## config.mk

```make
export PLATFORM = ihp-sg13g2
export DESIGN_NAME = board_port_arbiter
export DESIGN_NICKNAME = d
export VERILOG_FILES = /design/src/rtl/board_port_arbiter.sv
export SDC_FILE = /design/constraint.sdc
export NUM_CORES = 1
export LEC_CHECK = 0
export BUFFER_PORTS_ARGS = -buffer_cell sg13g2_buf_1
export CAP_MARGIN = 0
export CORE_UTILIZATION = 44
export DETAILED_ROUTE_END_ITERATION = 12
export GPL_TIMING_DRIVEN = 0
export PLACE_DENSITY = 0.8
export SYNTH_ARGS = -nofsm -noshare
export SYNTH_HDL_FRONTEND = slang
export SYNTH_SLANG_ARGS = --single-unit
```

## constraint.sdc

```tcl
create_clock -name clk -period 0.86 [get_ports clk]
set_input_delay 0.172 -clock clk [delete_from_list [all_inputs] [get_ports clk]]
set_output_delay 0.172 -clock clk [all_outputs]
set_load 0.01 [all_outputs]
```

## src/rtl/board_port_arbiter.sv

```systemverilog
// board_port_arbiter: shares the board storage port between the game state
// machine (reads and piece writes), the victory checker and the display
// scanner (reads). Grants are combinational from the req inputs. Accepted
// accesses are issued through a registered memory-side port one cycle
// later, and read results return tagged one cycle after that.
// Optional feature macro: BOARD_ARB_AGING_EN adds a display wait counter.
// When the display has waited MAX_WAIT cycles, it is promoted above the
// checker and above game reads.

module board_port_arbiter #(
    parameter int unsigned MAX_WAIT = 8
) (
    input  logic       clk,
    input  logic       rst,
    // game requester
    input  logic       g_req,
    input  logic       g_we,
    input  logic [2:0] g_row,
    input  logic [2:0] g_col,
    input  logic [1:0] g_wdata,
    output logic       g_gnt,
    // checker requester
    input  logic       c_req,
    input  logic [2:0] c_row,
    input  logic [2:0] c_col,
    output logic       c_gnt,
    // display requester
    input  logic       d_req,
    input  logic [2:0] d_row,
    input  logic [2:0] d_col,
    output logic       d_gnt,
    // board storage side
    output logic [2:0] mem_row,
    output logic [2:0] mem_col,
    output logic [1:0] mem_wdata,
    output logic       mem_write,
    input  logic [1:0] mem_rdata,
    // read return
    output logic       rd_valid,
    output logic [1:0] rd_data,
    output logic [1:0] rd_tag
);

    typedef enum logic [1:0] {
        TAG_GAME  = 2'b00,
        TAG_CHECK = 2'b01,
        TAG_DISP  = 2'b10
    } tag_e;

    // Last reader served. Used to break ties between checker and display.
    typedef enum logic {
        RR_CHECK = 1'b0,
        RR_DISP  = 1'b1
    } rr_e;

    if (MAX_WAIT < 1 || MAX_WAIT > 15) begin : g_bad_max_wait
        $error("MAX_WAIT must be in 1..15");
    end

    rr_e        rr;
    logic       disp_aged;
    logic       any_gnt;
    logic       game_write;
    logic [2:0] sel_row;
    logic [2:0] sel_col;
    tag_e       sel_tag;
    logic       iss_valid;
    tag_e       iss_tag;

`ifdef BOARD_ARB_AGING_EN
    localparam logic [3:0] WAIT_LIMIT = 4'(MAX_WAIT);

    logic [3:0] wait_cnt;

    // Count the cycles the display has been refused. Saturate at 15 and clear when it is served or idle.
    always_ff @(posedge clk) begin
        if (rst) begin
            wait_cnt <= '0;
        end else if (!d_req || d_gnt) begin
            wait_cnt <= '0;
        end else if (wait_cnt != 4'hF) begin
            wait_cnt <= wait_cnt + 4'd1;
        end
    end

    assign disp_aged = (wait_cnt >= WAIT_LIMIT);
`else
    assign disp_aged = 1'b0;
`endif

    // Grant selection: game writes first, then an aged display, then game reads, then checker/display round-robin.
    always_comb begin
        // NOTE: every output of a combinational block gets a default first so no path leaves it unassigned (no latch).
        g_gnt = 1'b0;
        c_gnt = 1'b0;
        d_gnt = 1'b0;
        if (!rst) begin
            if (g_req && g_we) begin
                g_gnt = 1'b1;
            end else if (d_req && disp_aged) begin
                d_gnt = 1'b1;
            end else if (g_req) begin
                g_gnt = 1'b1;
            end else if (c_req && d_req) begin
                if (rr == RR_CHECK) begin
                    d_gnt = 1'b1;
                end else begin
                    c_gnt = 1'b1;
                end
            end else if (c_req) begin
                c_gnt = 1'b1;
            end else if (d_req) begin
                d_gnt = 1'b1;
            end
        end
    end

    assign any_gnt    = g_gnt | c_gnt | d_gnt;
    assign game_write = g_gnt & g_we;

    // Route the granted requester's address and tag toward the issue registers.
    always_comb begin
        sel_row = g_row;
        sel_col = g_col;
        sel_tag = TAG_GAME;
        if (c_gnt) begin
            sel_row = c_row;
            sel_col = c_col;
            sel_tag = TAG_CHECK;
        end else if (d_gnt) begin
            sel_row = d_row;
            sel_col = d_col;
            sel_tag = TAG_DISP;
        end
    end

    // Issue stage: capture the granted access and drive it to storage. Update the round-robin pointer.
    always_ff @(posedge clk) begin
        // NOTE: clocked state uses non-blocking assignments so every register samples pre-edge values.
        if (rst) begin
            mem_row   <= '0;
            mem_col   <= '0;
            mem_wdata <= '0;
            mem_write <= 1'b0;
            iss_valid <= 1'b0;
            iss_tag   <= TAG_GAME;
            rr        <= RR_DISP;
        end else begin
            mem_write <= game_write;
            iss_valid <= any_gnt & ~game_write;
            if (any_gnt) begin
                mem_row <= sel_row;
                mem_col <= sel_col;
                iss_tag <= sel_tag;
            end
            if (game_write) begin
                mem_wdata <= g_wdata;
            end
            if (c_gnt) begin
                rr <= RR_CHECK;
            end else if (d_gnt) begin
                rr <= RR_DISP;
            end
        end
    end

    // Return stage: register storage read data for reads issued last cycle.
    always_ff @(posedge clk) begin
        if (rst) begin
            rd_valid <= 1'b0;
            rd_data  <= '0;
            rd_tag   <= '0;
        end else begin
            rd_valid <= iss_valid;
            if (iss_valid) begin
                rd_data <= mem_rdata;
                rd_tag  <= iss_tag;
            end
        end
    end

endmodule

```

=== Word level (Yosys, flattened, before mapping) ===
Cells that the tools add are included.
Widths: inputs -> output; s select.

* Add/subtract/negate cells: 0
* Multiply operators: 0
* Divide/modulo/power cells: 0
* $lt $le $gt $ge: 0
* Equal/unequal tests: 0
* Shift operators: 0
* Muxes and demuxes: 24
* Bitwise logic cells: 5
* Reduce and logical (&&, ||, !) cells: 3

{| class="wikitable"
|+ Operators by type and width
! operator !! number
|-
| $mux 1 || 18
|-
| $mux 3 || 4
|-
| $mux 2 || 2
|-
| $and 1x1->1 || 2
|-
| $logic_and 1x1->1 || 2
|-
| $or 1x1->1 || 2
|-
| $reduce_bool 2->1 || 1
|-
| $not 1->1 || 1
|}

* Bits in registers: 18
* Latch bits: 0
* Memory bits (writable): 0
* ROM bits: 0
* Output and inout port bits: 17
* Logic and storage cells: 42
* Memories: 0

=== Longest topological paths before layout ===
Gate-level depths: netlist of run 1.

* Depth after elaboration: 8
* Mapped depth: 6
* Gate-level depth less buffers: 5

=== Least setup slack after synthesis of run 1 ===
Ideal clock, no wire load.

* Path type: input port to flip-flop
* Start point: input g_req
* End point: register mem_col[0]
* Library setup time: 122 ps
* Arrival time: 735 ps
* Data required time: 738 ps
* Slack: 3 ps
* Stages on the path: 6
* Path buffers: 2
* Cell sequence: buf_16 -> nor2_2 -> nand3_1 -> buf_4 -> a221oi_1 -> o21ai_1

* Word-level cells in the longest chain between the ends: 5
* Elaborated cells between the ends (all ways): 14

{| class="wikitable"
|+ Ends and longest elaborated chain
! what !! line !! source
|-
| start, declared || 16 || <nowiki>input logic g_req,</nowiki>
|-
| $mux 1 or $logic_and 1x1->1 (tied branches) || 102, 98 ||
|-
| $mux 1 || 98 || <nowiki>if (g_req && g_we) begin</nowiki>
|-
| $mux 1 || 97 || <nowiki>if (!rst) begin</nowiki>
|-
| $mux 3 or $or 1x1->1 (tied branches) || 130, 118 ||
|-
| $mux 3 or $or 1x1->1 (tied branches) || 126, 118 ||
|-
| end signal, assigned || 153 || <nowiki>mem_col <= sel_col;</nowiki>
|-
| end, declared || 34 || <nowiki>output logic [2:0] mem_col,</nowiki>
|}

Several ways; a longest one is shown, not always the timed one.
A chain may end at the register's enable or synchronous reset.

=== Worst setup path after layout of run 1 ===
* Start point: input c_req
* End point: output c_gnt

* Word-level cells in the longest chain between the ends: 5
* Elaborated cells between the ends (all ways): 6

{| class="wikitable"
|+ Ends and longest elaborated chain
! what !! line !! source
|-
| start, declared || 23 || <nowiki>input logic c_req,</nowiki>
|-
| $mux 1 or $logic_and 1x1->1 (tied branches) || 110, 104 ||
|-
| $mux 1 * || 104 || <nowiki>end else if (c_req && d_req) begin</nowiki>
|-
| $mux 1 * || 102 || <nowiki>end else if (g_req) begin</nowiki>
|-
| $mux 1 * || 98 ||
|-
| $mux 1 * || 97 ||
|-
| end, declared || 26 || <nowiki>output logic c_gnt,</nowiki>
|}

Mark *: on every way between the ends. The rest lies on a longest branch, timed or not.

==> impl_summary.log, run 1 <==
INFO  metric synth.top_cells.by_area = dfrbpq_1 (48%), a21oi_1 (6.4%), nand2_1 (5.1%)
INFO  metric clock_power_share = 17.4%
INFO  metric seqPwrFrac = a little under 70%
INFO  metric dp_hpwl = between 3 and 4 mm
INFO  metric relSlewSlack = between 90% and 100%
INFO  metric drt-metal2-wl = 2.30 mm
INFO  metric yosys_warnings = 1
INFO  metric metal3_length = 1.93 mm
INFO  metric finish.utilization = 66.0%
INFO  metric combPwrFrac = 15.1%
INFO  metric cts_tree = built
INFO  metric num_tap_cells = 0
INFO  metric place_ws = -0.398 ns
INFO  metric fanout_violations = 0
INFO  metric routability_cong = 0.533
INFO  metric worst_hold_path.num_cells = 3
INFO  metric finalHoldViolCount = 0
INFO  metric synth_top_cell_by_area = dfrbpq_1
INFO  metric vias_in_the_first_global_route = 1,079
INFO  metric insertedDiodeCount = 0
INFO  metric first_pass_iters = 4
INFO  metric count_of_nets_after_finishing = 225
INFO  metric min-delay-path-class = input port to register
INFO  metric grt_start_max_net_pins = 9
INFO  metric ys_seq_elements = 18
INFO  metric powerDensity = 687 nW/um^2
INFO  metric worst-slew-pin-transition = 0.220 ns
INFO  metric final_min_period_over_clock_period = 112%
INFO  metric synth.mux.area_fraction = less than 1%
INFO  metric max_freq = 1040 MHz
INFO  metric worst_ep_required_time = between 0.6 and 0.7 ns
INFO  metric synth_comb_area_leader = simple AND/OR/NAND/NOR gates
INFO  metric area.growth.synth_to_final = 39.8%
INFO  metric worst_r2r_path_depth = 5
INFO  metric detailroute.wirelength.metal4 = 257 microns
INFO  metric placement_rows = 16
INFO  metric drt.antenna.violating_nets = 0
INFO  metric report.final.setup_viol = 8
INFO  metric dieArea = 9930 sq um
INFO  metric design_area = around 2600 sq um
INFO  metric fraction_of_layout_cells_with_a_size_suffix_above_1 = 14.7%
INFO  metric drcViolationCount = 0
INFO  metric fillCellCount = 215
INFO  metric min_to = mem_wdata[0]$_SDFFE_PP0P_
INFO  metric starting_density_of_the_core = a little under half
INFO  metric maxCapViolCount = 0
INFO  metric synthCells = 110
INFO  metric worst_skew_pair.late_latency = 0.19 ns
INFO  metric grt.overflow.total = 0
INFO  metric synth.yosys.seq_area_share = a little under half
INFO  metric timing.reg2reg.setup_slack = -0.07 ns
INFO  metric die-height = 99.6 microns
INFO  metric report.final.slew_viol_count = 0
INFO  metric worstHoldStart = g_wdata[0]
INFO  metric die_w = 99.6 microns
INFO  metric rsz_0062_raised_after_global_routing = yes
INFO  metric cts_sinks = 18
INFO  metric coreArea = 3890 sq um
INFO  metric clk_path_buf_depth = 2
INFO  metric max-vdd-ir-drop = 5.46 mV
INFO  metric power.switching_fraction = 18.9%
INFO  metric wl_per_cell = around 23 microns
INFO  metric synth_flop_cell = dfrbpq_1
INFO  metric synth_cell_type_count = 26
INFO  metric io-pin-count = 45
INFO  metric final_worst_path_setup_slack = -0.0998 ns
INFO  metric reg2reg_from = rr$_SDFFE_PP1P_
INFO  metric number_of_antenna_violations_at_the_first_check_in_global_routing = 0
INFO  metric clk_transition_reported_paths = 0.05 ns
INFO  metric inserted_clock_buffers = 5
INFO  metric switchingPower = 0.000333 W
INFO  metric worst_ep_arrival_time = between 0.7 and 0.8 ns
INFO  metric cts-root-buf = buf_2
INFO  metric portBuffers = 41
INFO  metric layout_min_cycle_time = 0.960 ns
INFO  metric post_drt_via_cell_ratio = 5.23
INFO  metric drt_iter0_markers = 105
INFO  metric overall_global_routing_resource_usage = 6.80%
INFO  metric htree_depth = 2
INFO  metric cts_hold_repair.buffers = 0
INFO  metric cell_internal_pwr = 0.00143 W
INFO  metric synth-simple-area-share = 23.2%
INFO  metric cp_class = input port to output pin
INFO  metric grt_first_pass_wirelength = 7.06 mm
INFO  metric cellLeakagePower = 94.8 nW
INFO  metric crit_path_max_fanout = 8
INFO  metric synth.avg_cell_area = 16.7 sq um
INFO  metric violated_checks = setup timing
INFO  metric start_kind = input port
INFO  metric postRouteWirelength = 4.49 mm
INFO  metric crit_path_end_kind = output pin
INFO  metric run_status = complete, but fails checks
INFO  metric dpl_cell_area = approximately 2300 sq um
INFO  metric synth_top_area_share = a little under half
INFO  metric synth.cell_area = 1840 sq um
INFO  metric synth_compound_area_share = 16.8%
INFO  metric r2r_end = mem_row[1]$_SDFFE_PP0P_
INFO  metric dr_total_vias = 1,030
INFO  metric synth-xor-area-share = 0%
INFO  metric finClkSkew = approximately 0.0076 ns
[cell usage after synthesis (2+ instances only)]
cell type   n
nand3_1     2
nor2b_1     6
nor3_1      2
a21oi_1    13
inv_1       7
a221oi_1    6
or2_1       2
nand2b_1    8
nand2_1    13
nor4_1      3
buf_16      2
and2_1      5
o21ai_1     7
dfrbpq_1   18
and4_1      3
a21o_1      2
buf_4       2
[placed cells by master (no fill, tap or decap), types with 3 or more instances in the layout]
master and count:
a21oi_1 9, a21oi_2 5, a221oi_1 6, and2_1 5, and4_1 3, buf_1 56
buf_2 10, buf_8 4, dfrbpq_1 17, inv_1 8, nand2_1 13, nand2b_1 8
nor2b_1 6, nor4_1 3, o21ai_1 7, tiehi 18
[routing by layer]
layer	part of all wire (%)	track usage (%)	vias up
Metal3	43	9.43	38
Metal4	5.7	0.451	2
Metal5	0.20	0	-
Metal1	-	-	549
Metal2	51	18.5	441
[kinds of logic after synthesis]
| kind of cell | after synthesis |
|---|---|
| buffers and inverters | 14 |
| flip-flops | 18 |
| AND/OR/NAND/NOR | 47 |
| AO/OA/AOI/OAI | 29 |
| other | 1 |
| multiplexers | 1 |
[worst max path at each step]
| stage | from | end |
|---|---|---|
| finish | c_req | c_gnt |
| global placement | c_req | mem_col[0]$_SDFFE_PP0P_ |
| detailed placement | c_req | mem_row[0]$_SDFFE_PP0P_ |
| global route | rr$_SDFFE_PP1P_ | d_gnt |
| CTS | rr$_SDFFE_PP1P_ | c_gnt |
| floorplan | g_req | mem_col[0]$_SDFFE_PP0P_ |
[worst max-delay path, stage by stage]
cell and delay (ns):
buf_1 0.07, buf_4 0.10, buf_2 0.13, nand3_1 0.17, inv_2 0.05, buf_2 0.09
[sequential cells by signal, indices dropped and copies added (netlist names)]
| name | count |
|---|---|
| iss_tag | 2 |
| iss_valid | 1 |
| mem_col | 3 |
| mem_row | 3 |
| mem_wdata | 2 |
| mem_write | 1 |
| rd_data | 2 |
| rd_tag | 2 |
| rd_valid | 1 |
| rr | 1 |
[power by group through the flow]
stage	combinational, W	clock (W)	sequential [W]
global placement	0.000206	0	0.00121
finish	0.000266	0.000307	0.00119
detailed placement	0.000226	0	0.00121
CTS	0.000258	0.000321	0.00119
floorplan	0.000130	0	0.00122
global route	0.000295	0.000357	0.00119
[layout make-up]
cell class | count | area, sq um | area share, %
Tie cell | 18 | 131 | 5.08
Buffer | 6 | 151 | 5.86
Timing Repair Buffer | 63 | 515 | 20.1
Inverter | 8 | 50.8 | 1.98
Clock buffer | 5 | 45.4 | 1.77
Clock inverter | 2 | 10.9 | 0.424
Multi-Input combinational cell | 77 | 782 | 30.4
Sequential cell | 18 | 884 | 34.4
[what timing repair did]
item | 4_1_cts | 5_1_grt
gates cloned | 0 | 0
pin swaps | 11 | 4
setup buffers | 13 | 3
gates resized for setup | 18 | 1
setup endpoints to repair | 9 | 8
[through the flow]
step | TNS, ns | total power [W] | hold WS (ns) | cells
3_3_place_gp | -1.30 | 0.00142 | 0.280 | 168
4_1_cts | -0.299 | 0.00177 | 0.141 | 194
6_report | -0.517 | 0.00177 | 0.153 | 197
3_5_place_dp | -2.93 | 0.00144 | 0.281 | 175
2_1_floorplan | 0 | 0.00135 | 0.259 | 127
5_1_grt | -1.06 | 0.00185 | 0.132 | 197
No activity file was read; power rests on OpenSTA's default activity.
==> run 2: changes to the inputs <==
--- a/config.mk
+++ b/config.mk
@@ -7,10 +7,10 @@
 export LEC_CHECK = 0
 export BUFFER_PORTS_ARGS = -buffer_cell sg13g2_buf_1
 export CAP_MARGIN = 0
-export CORE_UTILIZATION = 44
+export CORE_UTILIZATION = 45
 export DETAILED_ROUTE_END_ITERATION = 12
 export GPL_TIMING_DRIVEN = 0
-export PLACE_DENSITY = 0.8
+export PLACE_DENSITY = 0.79
 export SYNTH_ARGS = -nofsm -noshare
 export SYNTH_HDL_FRONTEND = slang
 export SYNTH_SLANG_ARGS = --single-unit
==> constraint.sdc (replaced) <==
create_clock -name clk -period 1.15 [get_ports clk]
set_input_delay 0.23 -clock clk [delete_from_list [all_inputs] [get_ports clk]]
set_output_delay 0.23 -clock clk [all_outputs]
set_load 0.005 [all_outputs]
==> impl_summary.log, run 2 (synthesized netlist as in run 1, its figures left out) <==
INFO  metric layout.cells.most_common_list = buf_1 (52), dfrbpq_1 (18), tiehi (18), a21oi_1 (13), nand2_1 (13)
INFO  metric dpl_cell_area = 2310 sq um
INFO  metric worst_ep_arrival_time = about 0.87 ns
INFO  metric relSlewSlack = about nine tenths
INFO  metric number_of_antenna_violations_at_the_first_check_in_global_routing = 0
INFO  metric finish.utilization = 63.2%
INFO  metric cts_sinks = 18
INFO  metric htree_depth = 2
INFO  metric worst-slew-pin-transition = 0.203 ns
INFO  metric drcViolationCount = 0
INFO  metric worst_skew_pair.late_latency = 0.20 ns
INFO  metric num_tap_cells = 0
INFO  metric layout_min_cycle_time = 1.10 ns
INFO  metric numPlacedInstances = 175
INFO  metric clk_path_buf_depth = 2
INFO  metric clk_transition_reported_paths = 0.05 ns
INFO  metric fraction_of_layout_cells_with_a_size_suffix_above_1 = 9.57%
INFO  metric powerDensity = 535 nW/um^2
INFO  metric first_pass_iters = 4
INFO  metric leading_cell_type_in_the_layout_fill_and_taps_excluded = buf_1
INFO  metric die-height = 98.9 microns
INFO  metric vias_in_the_first_global_route = 1,000
INFO  metric starting_density_of_the_core = 48.0%
INFO  metric layoutNonFillerInstCount = 188
INFO  metric grt.overflow.total = 0
INFO  metric io-pin-count = 45
INFO  metric routability_cong = 0.496
INFO  metric grt_start_max_net_pins = 9
INFO  metric cts_hold_repair.buffers = 0
INFO  metric top_regs = mem_col x3, mem_row x3
INFO  metric timing.reg2reg.setup_slack = 0.13 ns
INFO  metric fillCellCount = about 210
INFO  metric final_min_period_over_clock_period = between 90% and 100%
INFO  metric placement_rows = 16
INFO  metric overall_power = 0.00129 W
INFO  metric overall_global_routing_resource_usage = 6.19%
INFO  metric cp_class = input port to output pin
INFO  metric report.final.setup_viol = 0
INFO  metric start_kind = input port
INFO  metric wl_per_cell = ~22 microns
INFO  metric cts_tree = built
INFO  metric postRouteWirelength = about 4.1 mm
INFO  metric run_status = finished, final reports clean
INFO  metric report.final.slew_viol_count = 0
INFO  metric cellLeakagePower = 99.8 nW
INFO  metric post_drt_via_cell_ratio = approximately 5.4
INFO  metric coreArea = 3830 sq um
INFO  metric portBuffers = between 40 and 50
INFO  metric drt.antenna.violating_nets = 0
INFO  metric grt_first_pass_wirelength = approximately 6.4 mm
INFO  metric max-vdd-ir-drop = 3.85 mV
INFO  metric drt_iter0_markers = 86
INFO  metric crit_path_end_kind = output pin
INFO  metric worst_ep_required_time = about 0.92 ns
INFO  metric crit_path_max_fanout = 8
INFO  metric cts-root-buf = buf_2
INFO  metric finClkSkew = 0.0131 ns
INFO  metric max_freq = 905 MHz
INFO  metric maxCapViolCount = 0
INFO  metric inserted_clock_buffers = 5
INFO  metric dieArea = 9780 sq um
INFO  metric design_area = 2420 sq um
INFO  metric min-delay-path-class = input port to register
INFO  metric insertedDiodeCount = 0
INFO  metric die_w = 98.9 microns
INFO  metric area.growth.synth_to_final = 31.8%
INFO  metric finalHoldViolCount = 0
INFO  metric timing.setup.tns = 0 ns
INFO  metric dp_hpwl = around 3.3 mm
INFO  metric dr_total_vias = 1,006
INFO  metric count_of_nets_after_finishing = between 200 and 250
INFO  metric fanout_violations = 0
==> run 2: changes by cell type in the layout (fill, tap and decap cells not counted), sizes merged <==
cell	before	now
buf	74	65
==> run 2: worst paths after layout <==
path                      startpoint                       to  cells past startpoint
max reg2reg          rr$_SDFFE_PP1P_  mem_col[1]$_SDFFE_PP0P_                      5
min reg2reg  mem_row[0]$_SDFFE_PP0P_  mem_row[0]$_SDFFE_PP0P_                      2
min                              rst  mem_col[1]$_SDFFE_PP0P_                      2
max                              rst                    d_gnt                      7
==> run 2: per-layer routing <==
| metal | wire length, microns | global-route usage, % |
|---|---|---|
| Metal2 | 2350 | 17.1 |
| Metal4 | 131 | 0 |
| Metal5 | 0 | 0 |
| Metal3 | 1620 | 8.74 |
==> run 2: where the power goes <==
group	total (W)	switching (W)	internal (W)
logic	0.000170	0.0000846	0.0000855
clock network	0.000234	0.000142	0.0000917
registers	0.000891	0.0000104	0.000880
total	0.00129	0.000237	0.00106
==> run 2: cell type report <==
class | count | area [sq um] | share of cell area, %
Timing Repair Buffer | 54 | 397 | 16.4
Tie cell | 18 | 131 | 5.39
Clock buffer | 5 | 45.4 | 1.87
Clock inverter | 2 | 10.9 | 0.449
Buffer | 6 | 151 | 6.22
Inverter | 8 | 45.4 | 1.87
Multi-Input combinational cell | 77 | 760 | 31.4
Sequential cell | 18 | 882 | 36.4
==> run 2: what timing repair did <==
| item | in CTS | in global routing |
|---|---|---|
| setup endpoints to repair | 2 | 5 |
| pin swaps | 2 | 1 |
| setup buffers | 3 | 3 |
| resized for setup | 0 | 4 |
==> run 2: worst max-delay path, cell delays in order <==
cell	delay (ns)
buf_16	0.06
buf_2	0.11
nor2_2	0.12
nand3_1	0.12
buf_4	0.12
inv_1	0.03
buf_1	0.07
==> run 2: stage by stage <==
step	hold WS [ns]	worst slack [ns]
detailed placement	0.288	-0.167
finish	0.165	0.0455
global placement	0.283	-0.00557
floorplan	0.270	0.235
CTS	0.158	0.0347
global route	0.148	-0.0173
